<file path="src/rtl/sweep_pkg.sv">
// -----------------------------------------------------------------------------
// sweep_pkg
//   Shared types for the exhaustive sweep stimulus/capture block.
//   - sweep_state_e : sequencer states (idle, settle wait, capture, drain, done)
//   - sweep_rec_t   : (vector, response, last) record at the default widths.
//                     The sweep top builds the same layout at its own
//                     parameterised widths and hands that type to the FIFO.
// -----------------------------------------------------------------------------
package sweep_pkg;

  typedef enum logic [2:0] {
    ST_IDLE,
    ST_SETTLE,
    ST_CAPTURE,
    ST_DRAIN,
    ST_DONE
  } sweep_state_e;

  localparam int unsigned SWEEP_N_W   = 5;
  localparam int unsigned SWEEP_OUT_W = 1;

  typedef struct packed {
    logic [SWEEP_N_W-1:0]   vec;
    logic [SWEEP_OUT_W-1:0] resp;
    logic                   last;
  } sweep_rec_t;

endpackage

</file>
<file path="src/rtl/sweep_rec_fifo.sv">
// -----------------------------------------------------------------------------
// sweep_rec_fifo
//   Synchronous first-word-fall-through FIFO of sweep records.
//   A push while full is accepted when a pop happens in the same cycle.
//   Ports:
//     CK        in   clock, rising edge
//     reset     in   synchronous active-low reset (flushes the FIFO)
//     push      in   write request
//     push_data in   record to write
//     pop       in   read request (ignored when empty)
//     head      out  head record, all-zero when empty
//     full      out  DEPTH entries held
//     empty     out  no entries held
// -----------------------------------------------------------------------------
module sweep_rec_fifo
  import sweep_pkg::*;
#(
  parameter type         rec_t = sweep_rec_t,
  parameter int unsigned DEPTH = 4
) (
  input  logic CK,
  input  logic reset,
  input  logic push,
  input  rec_t push_data,
  input  logic pop,
  output rec_t head,
  output logic full,
  output logic empty
);

  localparam int unsigned AW = $clog2(DEPTH);

  rec_t          mem [DEPTH];
  logic [AW:0]   wr_ptr;
  logic [AW:0]   rd_ptr;
  logic          do_push;
  logic          do_pop;

  // Pointers carry one extra wrap bit so full and empty are distinguishable.
  assign empty   = (wr_ptr == rd_ptr);
  assign full    = (wr_ptr[AW] != rd_ptr[AW]) && (wr_ptr[AW-1:0] == rd_ptr[AW-1:0]);
  assign do_pop  = pop && !empty;
  assign do_push = push && (!full || do_pop);

  // NOTE: sequential state uses non-blocking assignments so every register
  // samples pre-edge values regardless of statement order.
  always_ff @(posedge CK) begin
    if (!reset) begin
      wr_ptr <= '0;
      rd_ptr <= '0;
    end else begin
      if (do_push) wr_ptr <= wr_ptr + 1'b1;
      if (do_pop)  rd_ptr <= rd_ptr + 1'b1;
    end
  end

  // NOTE: the storage array has no reset; validity comes from the pointers,
  // and leaving it unreset lets it map onto plain RAM/flops without reset.
  always_ff @(posedge CK) begin
    if (do_push) mem[wr_ptr[AW-1:0]] <= push_data;
  end

  // Present zeros while empty so the record fields are clean out of reset.
  always_comb begin
    head = '0;
    if (!empty) head = mem[rd_ptr[AW-1:0]];
  end

endmodule

</file>
<file path="src/rtl/sweep_stim_capture.sv">
// -----------------------------------------------------------------------------
// sweep_stim_capture
//   Walks an N_W-bit stimulus through 0 .. 2^N_W-1, waits SETTLE cycles after
//   each change, samples the DUT response and queues (vector, response, last)
//   records in a FWFT FIFO with a valid/ready interface.
//   Ports:
//     CK          in   clock, rising edge
//     reset       in   synchronous active-low reset
//     start       in   begin a sweep (only honoured when idle)
//     busy        out  sweep in progress (settle/capture/drain/done)
//     done        out  one-cycle pulse after the final record was accepted
//     stim_o      out  vector applied to the DUT
//     dut_resp_i  in   DUT response
//     rec_valid   out  head record valid
//     rec_ready   in   downstream accepts head record
//     rec_vec     out  head record vector
//     rec_resp    out  head record response
//     rec_last    out  head record is the all-ones vector
//     ones_cnt    out  number of captured responses with bit 0 set
// -----------------------------------------------------------------------------
module sweep_stim_capture
  import sweep_pkg::*;
#(
  parameter int unsigned N_W        = 5,
  parameter int unsigned OUT_W      = 1,
  parameter int unsigned SETTLE     = 1,
  parameter int unsigned FIFO_DEPTH = 4
) (
  input  logic             CK,
  input  logic             reset,
  input  logic             start,
  output logic             busy,
  output logic             done,
  output logic [N_W-1:0]   stim_o,
  input  logic [OUT_W-1:0] dut_resp_i,
  output logic             rec_valid,
  input  logic             rec_ready,
  output logic [N_W-1:0]   rec_vec,
  output logic [OUT_W-1:0] rec_resp,
  output logic             rec_last,
  output logic [N_W:0]     ones_cnt
);

  localparam int unsigned    CNT_W       = (SETTLE > 1) ? $clog2(SETTLE) : 1;
  localparam logic [CNT_W-1:0] SETTLE_LOAD = CNT_W'(SETTLE - 1);

  typedef struct packed {
    logic [N_W-1:0]   vec;
    logic [OUT_W-1:0] resp;
    logic             last;
  } rec_t;

  sweep_state_e     state_q, state_d;
  logic [N_W-1:0]   stim_q, stim_d;
  logic [CNT_W-1:0] cnt_q, cnt_d;
  logic [N_W:0]     ones_q, ones_d;

  logic fifo_full;
  logic fifo_empty;
  logic push;
  logic pop;
  logic can_push;
  logic last_vec;
  rec_t push_rec;
  rec_t head_rec;

  assign rec_valid = !fifo_empty;
  assign pop       = rec_valid && rec_ready;
  // A full FIFO that pops this cycle still has room for the capture.
  assign can_push  = !fifo_full || pop;
  assign last_vec  = &stim_q;
  assign push_rec  = '{vec: stim_q, resp: dut_resp_i, last: last_vec};

  always_ff @(posedge CK) begin
    if (!reset) begin
      state_q <= ST_IDLE;
      stim_q  <= '0;
      cnt_q   <= '0;
      ones_q  <= '0;
    end else begin
      state_q <= state_d;
      stim_q  <= stim_d;
      cnt_q   <= cnt_d;
      ones_q  <= ones_d;
    end
  end

  // NOTE: every output of this block is given a default first, so no path
  // leaves a variable unassigned and no latch is inferred.
  always_comb begin
    state_d = state_q;
    stim_d  = stim_q;
    cnt_d   = cnt_q;
    ones_d  = ones_q;
    push    = 1'b0;
    unique case (state_q)
      ST_IDLE: begin
        if (start) begin
          stim_d  = '0;
          ones_d  = '0;
          cnt_d   = SETTLE_LOAD;
          state_d = ST_SETTLE;
        end
      end
      ST_SETTLE: begin
        // Counter is loaded with SETTLE-1, so this state lasts SETTLE cycles.
        if (cnt_q == '0) state_d = ST_CAPTURE;
        else             cnt_d   = cnt_q - CNT_W'(1);
      end
      ST_CAPTURE: begin
        // Without room the sample is simply retried next cycle.
        if (can_push) begin
          push   = 1'b1;
          ones_d = ones_q + {{N_W{1'b0}}, dut_resp_i[0]};
          if (last_vec) begin
            state_d = ST_DRAIN;
          end else begin
            stim_d  = stim_q + N_W'(1);
            cnt_d   = SETTLE_LOAD;
            state_d = ST_SETTLE;
          end
        end
      end
      ST_DRAIN: begin
        if (fifo_empty) state_d = ST_DONE;
      end
      ST_DONE: begin
        state_d = ST_IDLE;
      end
      default: begin
        state_d = ST_IDLE;
      end
    endcase
  end

  sweep_rec_fifo #(
    .rec_t (rec_t),
    .DEPTH (FIFO_DEPTH)
  ) u_fifo (
    .CK        (CK),
    .reset     (reset),
    .push      (push),
    .push_data (push_rec),
    .pop       (pop),
    .head      (head_rec),
    .full      (fifo_full),
    .empty     (fifo_empty)
  );

  assign busy     = (state_q != ST_IDLE);
  assign done     = (state_q == ST_DONE);
  assign stim_o   = stim_q;
  assign ones_cnt = ones_q;
  assign rec_vec  = head_rec.vec;
  assign rec_resp = head_rec.resp;
  assign rec_last = head_rec.last;

endmodule

</file>
<file path="config.mk">
export PLATFORM = asap7
export DESIGN_NAME = sweep_stim_capture
export DESIGN_NICKNAME = d
export VERILOG_FILES = /design/src/rtl/sweep_pkg.sv /design/src/rtl/sweep_rec_fifo.sv /design/src/rtl/sweep_stim_capture.sv
export SDC_FILE = /design/constraint.sdc
export NUM_CORES = 1
export LEC_CHECK = 0
export ABC_AREA = 0
export BUFFER_PORTS_ARGS = -buffer_cell BUFx4_ASAP7_75t_R
export CAP_MARGIN = 5
export CORE_MARGIN = 1
export CORE_UTILIZATION = 26
export CORNER = BC
export CTS_BUF_LIST = BUFx8_ASAP7_75t_R
export DETAILED_ROUTE_END_ITERATION = 7
export PLACE_DENSITY_LB_ADDON = 0.3
export SETUP_SLACK_MARGIN = 40.0
export SLEW_MARGIN = 10
export SYNTH_ARGS = -nofsm -noshare
export SYNTH_HDL_FRONTEND = slang
export SYNTH_SLANG_ARGS = --single-unit
</file>
<file path="constraint.sdc">
# times in ps, capacitances in fF
create_clock -name CK -period 260 [get_ports CK]
set_input_delay 78 -clock CK [delete_from_list [all_inputs] [get_ports CK]]
set_output_delay 78 -clock CK [all_outputs]
set_load 1 [all_outputs]
</file>
<file path="asap7_excerpts/config.mk">
# Excerpt of asap7/config.mk
# A value set with ?= is a default, which the design's own settings replace.
export DONT_USE_CELLS          = *x1p*_ASAP7* *xp*_ASAP7*
export DONT_USE_CELLS          += SDF* ICG*
export PLACE_DENSITY ?= 0.60
export MIN_ROUTING_LAYER       ?= M2
export MIN_CLK_ROUTING_LAYER   ?= M4
export MAX_ROUTING_LAYER       ?= M7
</file>
<file path="asap7_excerpts/tech.lef">
# Excerpt of asap7/lef/asap7_tech_1x_201209.lef
LAYER M1
  TYPE ROUTING ;
  DIRECTION VERTICAL ;
  PITCH 0.036 ;
  WIDTH 0.018 ;
END M1
LAYER M2
  TYPE ROUTING ;
  DIRECTION HORIZONTAL ;
  WIDTH 0.018 ;
  PITCH 0.045 0.036 ;
END M2
LAYER M3
  TYPE ROUTING ;
  DIRECTION VERTICAL ;
  PITCH 0.036 ;
  WIDTH 0.018 ;
END M3
LAYER M4
  TYPE ROUTING ;
  DIRECTION HORIZONTAL ;
  PITCH 0.048 ;
  WIDTH 0.024 ;
END M4
LAYER M5
  TYPE ROUTING ;
  DIRECTION VERTICAL ;
  PITCH 0.048 ;
  WIDTH 0.024 ;
END M5
LAYER M6
  TYPE ROUTING ;
  DIRECTION HORIZONTAL ;
  PITCH 0.064 ;
  WIDTH 0.032 ;
END M6
LAYER M7
  TYPE ROUTING ;
  DIRECTION VERTICAL ;
  PITCH 0.064 ;
  WIDTH 0.032 ;
  TYPE ROUTING ;
  DIRECTION VERTICAL ;
END M7
# Excerpt of asap7/lef/asap7sc7p5t_28_R_1x_220121a.lef
SITE asap7sc7p5t
  CLASS CORE ;
  SIZE 0.054 BY 0.270 ;
END asap7sc7p5t
</file>
<file path="asap7_excerpts/setRC.tcl">
# Excerpt of asap7/setRC.tcl
# kohm/um and fF/um, for estimates until the routed wires are extracted.
set_layer_rc -layer M2 -resistance 4.62311E-02 -capacitance 1.84542E-01
set_layer_rc -layer M3 -resistance 3.63251E-02 -capacitance 1.53955E-01
set_layer_rc -layer M4 -resistance 2.03083E-02 -capacitance 1.89434E-01
set_layer_rc -layer M5 -resistance 1.93005E-02 -capacitance 1.71593E-01
set_layer_rc -layer M6 -resistance 1.18619E-02 -capacitance 1.76146E-01
set_layer_rc -layer M7 -resistance 1.25311E-02 -capacitance 1.47030E-01
set_wire_rc -signal -resistance 3.23151E-02 -capacitance 1.73323E-01
set_wire_rc -clock -resistance 5.13971E-02 -capacitance 1.44549E-01
</file>
<file path="asap7_excerpts/cells.lib">
/* Parts of the Liberty data used for synthesis and timing (excerpt, values as in the source). It
   holds, for a selection of cell families, the type with the most total area after synthesis. It
   also covers part of the worst setup path after layout. Some of that path's arcs have their delay
   table, with only the index points near the path's slews and loads. Where several tables fit an
   arc's edges, the slowest sets its delay; tables that set no delay on this path are left out.
   Further tables are examples, with their first few index points only. Units and nominal
   conditions, the same in each file, are given once. Other cells, attributes and tables are
   omitted. */
/* asap7/lib/NLDM/asap7sc7p5t_INVBUF_RVT_FF_nldm_220122.lib.gz */
library (asap7sc7p5t_INVBUF_RVT_FF_nldm_211120) {
  delay_model : table_lookup;
  capacitive_load_unit (1,ff);
  leakage_power_unit : "1pW";
  time_unit : "1ps";
  voltage_unit : "1V";
  nom_temperature : 0;
  nom_voltage : 0.77;
  operating_conditions (PVT_0P77V_0C) {
    process : 1;
    temperature : 0;
    voltage : 0.77;
  }
  lu_table_template (delay_template_7x7_x1) {
    variable_1 : input_net_transition;
    variable_2 : total_output_net_capacitance;
  }
  cell (BUFx6f_ASAP7_75t_R) {
    area : 0.1458;
    pin (Y) {
      direction : output;
      function : "A";
      timing () {
        related_pin : "A";
        timing_sense : positive_unate;
        timing_type : combinational;
        cell_fall (delay_template_7x7_x1) {
          index_1 ("5, 10");
          index_2 ("2.88, 5.76");
          values ( \
            "11.6621, 13.293", \
            "13.3651, 14.9841" \
          );
        }
      }
    }
    pin (A) {
      direction : input;
      capacitance : 1.33316;
      rise_capacitance : 1.33316;
      fall_capacitance : 1.32962;
    }
  }
  cell (INVx1_ASAP7_75t_R) {
    area : 0.04374;
    leakage_power () {
      value : 32.6162;
    }
    pin (Y) {
      direction : output;
      function : "!A";
    }
    pin (A) {
      direction : input;
      capacitance : 0.683716;
      rise_capacitance : 0.683678;
      fall_capacitance : 0.683716;
    }
  }
}
/* asap7/lib/NLDM/asap7sc7p5t_OA_RVT_FF_nldm_211120.lib.gz */
library (asap7sc7p5t_OA_RVT_FF_nldm_211120) {
  lu_table_template (delay_template_7x7_x1) {
    variable_1 : input_net_transition;
    variable_2 : total_output_net_capacitance;
  }
  cell (OA21x2_ASAP7_75t_R) {
    area : 0.10206;
    leakage_power () {
      value : 118.393;
    }
    pin (Y) {
      direction : output;
      function : "(A1 * B) + (A2 * B)";
      timing () {
        related_pin : "B";
        timing_sense : positive_unate;
        timing_type : combinational;
        when : "(A1 * !A2)";
        cell_fall (delay_template_7x7_x1) {
          index_1 ("5, 10, 20, 40");
          index_2 ("1.44, 2.88");
          values ( \
            "12.4676, 14.6307", \
            "14.1212, 16.2854", \
            "17.225, 19.4093", \
            "21.69, 24.0173" \
          );
        }
      }
    }
    pin (A1) {
      direction : input;
      capacitance : 0.618357;
      rise_capacitance : 0.61012;
      fall_capacitance : 0.618357;
    }
    pin (A2) {
      direction : input;
      capacitance : 0.64849;
      rise_capacitance : 0.64849;
      fall_capacitance : 0.648421;
    }
    pin (B) {
      direction : input;
      capacitance : 0.636321;
      rise_capacitance : 0.636321;
      fall_capacitance : 0.629252;
    }
  }
}
/* asap7/lib/NLDM/asap7sc7p5t_SIMPLE_RVT_FF_nldm_211120.lib.gz */
library (asap7sc7p5t_SIMPLE_RVT_FF_nldm_250407) {
  lu_table_template (delay_template_7x7) {
    variable_1 : input_net_transition;
    variable_2 : total_output_net_capacitance;
  }
  cell (AND2x2_ASAP7_75t_R) {
    area : 0.08748;
    cell_leakage_power : 91.3895;
    leakage_power () {
      value : 91.3895;
    }
    pin (Y) {
      direction : output;
      function : "(A * B)";
    }
    pin (A) {
      direction : input;
      capacitance : 0.565527;
      rise_capacitance : 0.565527;
      fall_capacitance : 0.554236;
    }
    pin (B) {
      direction : input;
      capacitance : 0.577011;
      rise_capacitance : 0.576139;
      fall_capacitance : 0.577011;
    }
  }
  cell (NAND2x1_ASAP7_75t_R) {
    area : 0.08748;
    cell_leakage_power : 73.0228;
    leakage_power () {
      value : 73.0228;
    }
    pin (Y) {
      direction : output;
      function : "(!A) + (!B)";
    }
    pin (A) {
      direction : input;
      capacitance : 1.07898;
      rise_capacitance : 1.07898;
      fall_capacitance : 1.04531;
    }
    pin (B) {
      direction : input;
      capacitance : 1.08055;
      rise_capacitance : 1.07894;
      fall_capacitance : 1.08055;
    }
  }
  cell (OR3x4_ASAP7_75t_R) {
    area : 0.13122;
    pin (Y) {
      direction : output;
      function : "(A) + (B) + (C)";
      timing () {
        related_pin : "B";
        timing_sense : positive_unate;
        timing_type : combinational;
        cell_fall (delay_template_7x7) {
          index_1 ("5, 10, 20, 40");
          index_2 ("2.88, 5.76, 11.52");
          values ( \
            "33.6342, 37.0247, 42.4656", \
            "34.7365, 38.1227, 43.5622", \
            "36.9764, 40.36, 45.8017", \
            "41.6413, 45.0155, 50.4422" \
          );
        }
      }
    }
    pin (A) {
      direction : input;
      capacitance : 0.654447;
      rise_capacitance : 0.654447;
      fall_capacitance : 0.653535;
    }
    pin (B) {
      direction : input;
      capacitance : 0.61331;
      rise_capacitance : 0.601332;
      fall_capacitance : 0.61331;
    }
    pin (C) {
      direction : input;
      capacitance : 0.642274;
      rise_capacitance : 0.629665;
      fall_capacitance : 0.642274;
    }
  }
  cell (XOR2x2_ASAP7_75t_R) {
    area : 0.16038;
    pin (Y) {
      direction : output;
      function : "(A * !B) + (!A * B)";
      timing () {
        related_pin : "A";
        timing_sense : positive_unate;
        timing_type : combinational;
        when : "!B";
        cell_fall (delay_template_7x7) {
          index_1 ("10, 20, 40");
          index_2 ("1.44, 2.88");
          values ( \
            "20.2846, 22.86", \
            "23.4707, 26.0325", \
            "28.8609, 31.5017" \
          );
        }
      }
    }
    pin (A) {
      direction : input;
      capacitance : 0.995826;
      rise_capacitance : 0.918719;
      fall_capacitance : 0.995826;
    }
    pin (B) {
      direction : input;
      capacitance : 1.08174;
      rise_capacitance : 1.08174;
      fall_capacitance : 1.0752;
    }
  }
}
/* asap7/lib/NLDM/asap7sc7p5t_SEQ_RVT_FF_nldm_220123.lib */
library (asap7sc7p5t_SEQ_RVT_FF_nldm_220123) {
  lu_table_template (delay_template_7x7) {
    variable_1 : input_net_transition;
    variable_2 : total_output_net_capacitance;
  }
  power_lut_template (passive_power_template_7x1) {
    variable_1 : input_transition_time;
  }
  cell (DFFHQNx1_ASAP7_75t_R) {
    area : 0.2916;
    leakage_power () {
      value : 150.698;
    }
    pin (QN) {
      direction : output;
      function : "IQN";
    }
    pin (CLK) {
      direction : input;
      capacitance : 0.52201;
      rise_capacitance : 0.517449;
      fall_capacitance : 0.52201;
      internal_power () {
        when : "(!D * !QN)";
        fall_power (passive_power_template_7x1) {
          index_1 ("5, 10");
          values ( \
            "0.729938, 0.724046" \
          );
        }
      }
    }
    pin (D) {
      direction : input;
      capacitance : 0.62135;
      rise_capacitance : 0.62135;
      fall_capacitance : 0.619256;
    }
    ff (IQN,IQNN) {
      clocked_on : "CLK";
      next_state : "!D";
    }
  }
  cell (DFFHQNx2_ASAP7_75t_R) {
    area : 0.30618;
    pin (QN) {
      direction : output;
      function : "IQN";
      timing () {
        related_pin : "CLK";
        timing_sense : non_unate;
        timing_type : rising_edge;
        cell_fall (delay_template_7x7) {
          index_1 ("5, 10, 20");
          index_2 ("1.44, 2.88");
          values ( \
            "39.9083, 43.9944", \
            "41.4538, 45.5373", \
            "44.188, 48.2708" \
          );
        }
      }
    }
    pin (CLK) {
      direction : input;
      capacitance : 0.521959;
      rise_capacitance : 0.517415;
      fall_capacitance : 0.521959;
    }
    pin (D) {
      direction : input;
      capacitance : 0.621553;
      rise_capacitance : 0.621553;
      fall_capacitance : 0.619432;
    }
    ff (IQN,IQNN) {
      clocked_on : "CLK";
      next_state : "!D";
    }
  }
}
</file>
# The excerpt's cells in the synthesized netlist
synth_cell_usage:
  columns: ["lib_cell", "count", "area_um2"]
  rows:
  - ["DFFHQNx1", 50, 14.580]
  - ["OA21x2", 33, 3.368]
  - ["NAND2x1", 35, 3.062]
  - ["INVx1", 35, 1.531]
  - ["AND2x2", 17, 1.487]
  - ["BUFx6f", 4, 0.583]
  - ["XOR2x2", 2, 0.321]
  - ["OR3x4", 1, 0.131]
  - ["types not in the excerpt (27)", 119, 13.064]
  - ["all cells", 296, 38.127]

# Worst setup path after layout, arc by arc
# With extracted wires. A load is pins plus wire; the timer also models wire resistance, so a delay can differ from the table's value at that load.
layout_launch:
  path_kind: "register to output"
  launch_clk_at_ps: 36.8
layout_path_arcs:
  columns: ["lib_cell", "pins", "edge_in_out", "wire_delay_in_ps", "input_transition_ps", "output_load_fF", "cell_delay_ps", "t_out_ps"]
  rows:
  - ["DFFHQNx2", "CLK -> QN", "rise -> fall", 0.0, 13.9, 2.10, 44.3, 81.1]
  - ["XOR2x2", "A -> Y", "fall -> fall", 0.2, 18.4, 2.63, 24.9, 106.3]
  - ["OR3x4", "B -> Y", "fall -> fall", 0.3, 11.8, 4.85, 36.7, 143.4]
  - ["OA21x2", "B -> Y", "fall -> fall", 2.2, 19.2, 1.50, 17.0, 162.6]
  - ["BUFx6f", "A -> Y", "fall -> fall", 0.1, 8.2, 1.14, 11.8, 174.5]
layout_capture:
  arrival_time_ps: 174.6
  required_ps: 182.0
  path_slack_ps: 7.4

==> flow_metrics.tcl <==
set metrics [dict create \
    worst_pin_slew_ps 72.13 \
    initial_utilization 0.2665 \
    rr_endpoint "u_fifo.wr_ptr[2]" \
    post_synth_num_cell_types 35 \
    synth.ff_latch_count 50 \
    drc 0 \
    fillerInstances 680 \
    vdd.ir_drop.worst_uv 3489 \
    power_density_nw_per_um2 15480 \
    n_antenna_cell 0 \
    global_route_wire_length_before_repair_mm 1.222 \
    worst_ep_required_time_ps 182 \
    async_flop_share 0 \
    period_minus_slack_ps 252.6 \
    fin_nets 336 \
    status "complete, no violations" \
    floorplan.die.width_um 14.11 \
    final_hold_fails 0 \
    whs_path_depth 1 \
    placed_cells_incl_taps 396 \
    synth-seq-area-share 0.3824 \
    postLayoutCellArea_um2 44.85 \
    ratio_of_cells_with_drive_above_1_in_the_final_layout 0.4428 \
    grt_usage 0.04855 \
    pin_count_of_the_biggest_net_entering_global_routing 29 \
    wl_m2_um 347 \
    drt.antenna.violating_nets 0 \
    portion_of_the_clock_cycle_consumed_by_the_worst_path_in_the_final_layout 0.9714 \
    hpwlAfterDp_um 544.1 \
    first_global_vias 2388 \
    mappedNetlistArea_um2 38.13 \
    synthesis.yosys.warnings 1 \
    tns_ps 0 \
    port_buffer_count 25 \
    hold_start "u_fifo.mem[1][2]" \
    synthesis.area_per_instance_um2 0.1288 \
    place.gp.congestion 0.5269 \
    most-common-layout-cells "DFFHQNx1 (44), INVx1 (38), NAND2x1 (35)" \
    worst_setup_hold_path_clk_slew_ps 14 \
    drt_wl_total_um 765 \
    cts_sinks 50 \
    finish.cell_count_without_fillers 420 \
    synth_fp_nets 301 \
    worst_ep_arrival_time_ps 175 \
    die_area_um2 199.1 \
    startpoint_type_of_the_worst_setup_path "register" \
    max_clock_buf_depth 2 \
    finalSetupViolations 0 \
    dr_wl_m3_um 347 \
    pin_count 26 \
    fin_skew_ps 2.284 \
    top_layer_used "M5" \
    mostFrequentLayoutCell "DFFHQNx1" \
    worst_slack_ps 7.435 \
    finish.utilization 0.3135 \
    cts-root-buf "BUFx8" \
    placementRows 44 \
    detailedRoute.firstIterationViolations 32 \
    area_delta_synth_final_pct 17.63 \
    fmaxAchievable_mhz 3959 \
    route.vias.total 2617 \
    drtPass1Iterations 4 \
    area_of_placed_instances_um2 41.92 \
    timing.rr.start "state_q[0]" \
    worstSetupPathType "register to output port" \
    m4WireLength_um 54 \
    dominantRegCellSynth "DFFHQNx1" \
    globalRoute.totalOverflow 0 \
    end_kind "output port" \
    clkLatencyLatePin_ps 37 \
    critical_path_peak_fanout 5 \
    hold_path.class "register to register" \
    floorplan.core_area_um2 143.1 \
    r2r_slack_ps 53 \
    place_worst_setup_slack_ps 26.27 \
    hold-path-endpoint "u_fifo.mem[1][2]" \
    cts_tree "done" \
    synthesis.instances 296 \
    avgViaCountPerCell 6.231 \
    htree_levels 2 \
    power.leakage_nw 32.54 \
    wl_per_cell_um 1.821 \
    postCtsHoldBufs 0 \
    setup_repair_after_global_routing_missed_its_margin "yes" \
    timing.max_slew.rel_slack 0.7746 \
    rr_worst_depth 7 \
    drv_cap 0 \
    tritoncts.num_buffers 5 \
    die_h_um 14.11 \
    maxSlewViolCount 0 \
]
## metal layers
metal  GRT usage  vias up
M5       0.01056        0
M7             0        -
M1             -     1071
M4       0.01599       16
M6             0        0
M3       0.08996      106
M2        0.1197     1424
## cells in the mapped netlist (all sizes together) (2+ instances only)
cell type,number,area share
DFFHQN,50,0.38
INV,38,0.045
NAND2,36,0.084
OA21,33,0.088
AND2,20,0.051
BUF,17,0.044
OA211,17,0.052
AND3,15,0.034
AND4,11,0.032
AOI21,9,0.028
AO21,8,0.018
NOR2,7,0.016
XNOR2,6,0.026
OR3,5,0.013
OR4,5,0.014
AO32,4,0.012
OAI21,4,0.012
OR5,3,0.0092
XOR2,3,0.013
NOR3,2,0.0084
## what timing repair did
item / CTS / global route
endpoints found under the setup margin: 11 / 11
cloned: 1 / 0
pin swaps: 2 / 2
gates resized for setup: 20 / 4
setup buffers: 13 / 2
## cell type report
cell class                 count  area (µm²)  share of cell area
sequential                    50       14.67              0.3270
clock inverter                 3      0.1312            0.002926
timing repair buffer          44       4.636              0.1034
clock buffer                   5      0.8748             0.01951
multi-input combinational    192       20.27              0.4519
tap                           88       2.566             0.05722
inverter                      38       1.706             0.03804
## report_power, final
| group | internal (mW) | switching [mW] |
|---|---|---|
| registers | 0.337 | 0.0232 |
| clock network | 0.0903 | 0.0935 |
| logic | 0.0928 | 0.0572 |
## critical path: stages (launching register included)
cell      delay (ps)
DFFHQNx2          44
XOR2x2            25
OR3x4             37
OA21x2            17
BUFx6f            12
## cells by family after synthesis
| kind of cell | count (synthesis) | synth area share |
|---|---|---|
| XOR/XNOR | 9 | 0.03862 |
| buffers and inverters | 55 | 0.08910 |
| AND/OR/NAND/NOR | 105 | 0.2692 |
| flip-flops | 50 | 0.3824 |
| AO/OA/AOI/OAI | 77 | 0.2207 |
## how the worst max path moves through the flow
stage,from,to,cells past startpoint
CTS,u_fifo.wr_ptr[0],rec_vec[2],4
finish,u_fifo.wr_ptr[1],rec_vec[2],4
floorplan,u_fifo.wr_ptr[1],rec_last,4
detailed placement,u_fifo.wr_ptr[1],rec_vec[2],4
global route,u_fifo.wr_ptr[0],rec_vec[3],4
global placement,u_fifo.wr_ptr[1],rec_vec[2],4
## flip-flops by register name (all words and copies together), names as in the netlist, named ones only
| signal | cells |
|---|---|
| u_fifo.mem | 28 |
| u_fifo.rd_ptr | 3 |
| state_q | 3 |
| ones_cnt | 6 |
| u_fifo.wr_ptr | 3 |
| stim_o | 5 |
## stage by stage
step	hold WS [ps]	power (mW)
2_1_floorplan	36.53	0.4864
3_3_place_gp	37.27	0.5081
3_5_place_dp	37.58	0.5085
4_1_cts	37.87	0.6975
5_1_grt	38.15	0.7166
6_report	37.64	0.6943
(Power assumes the default switching activity.)
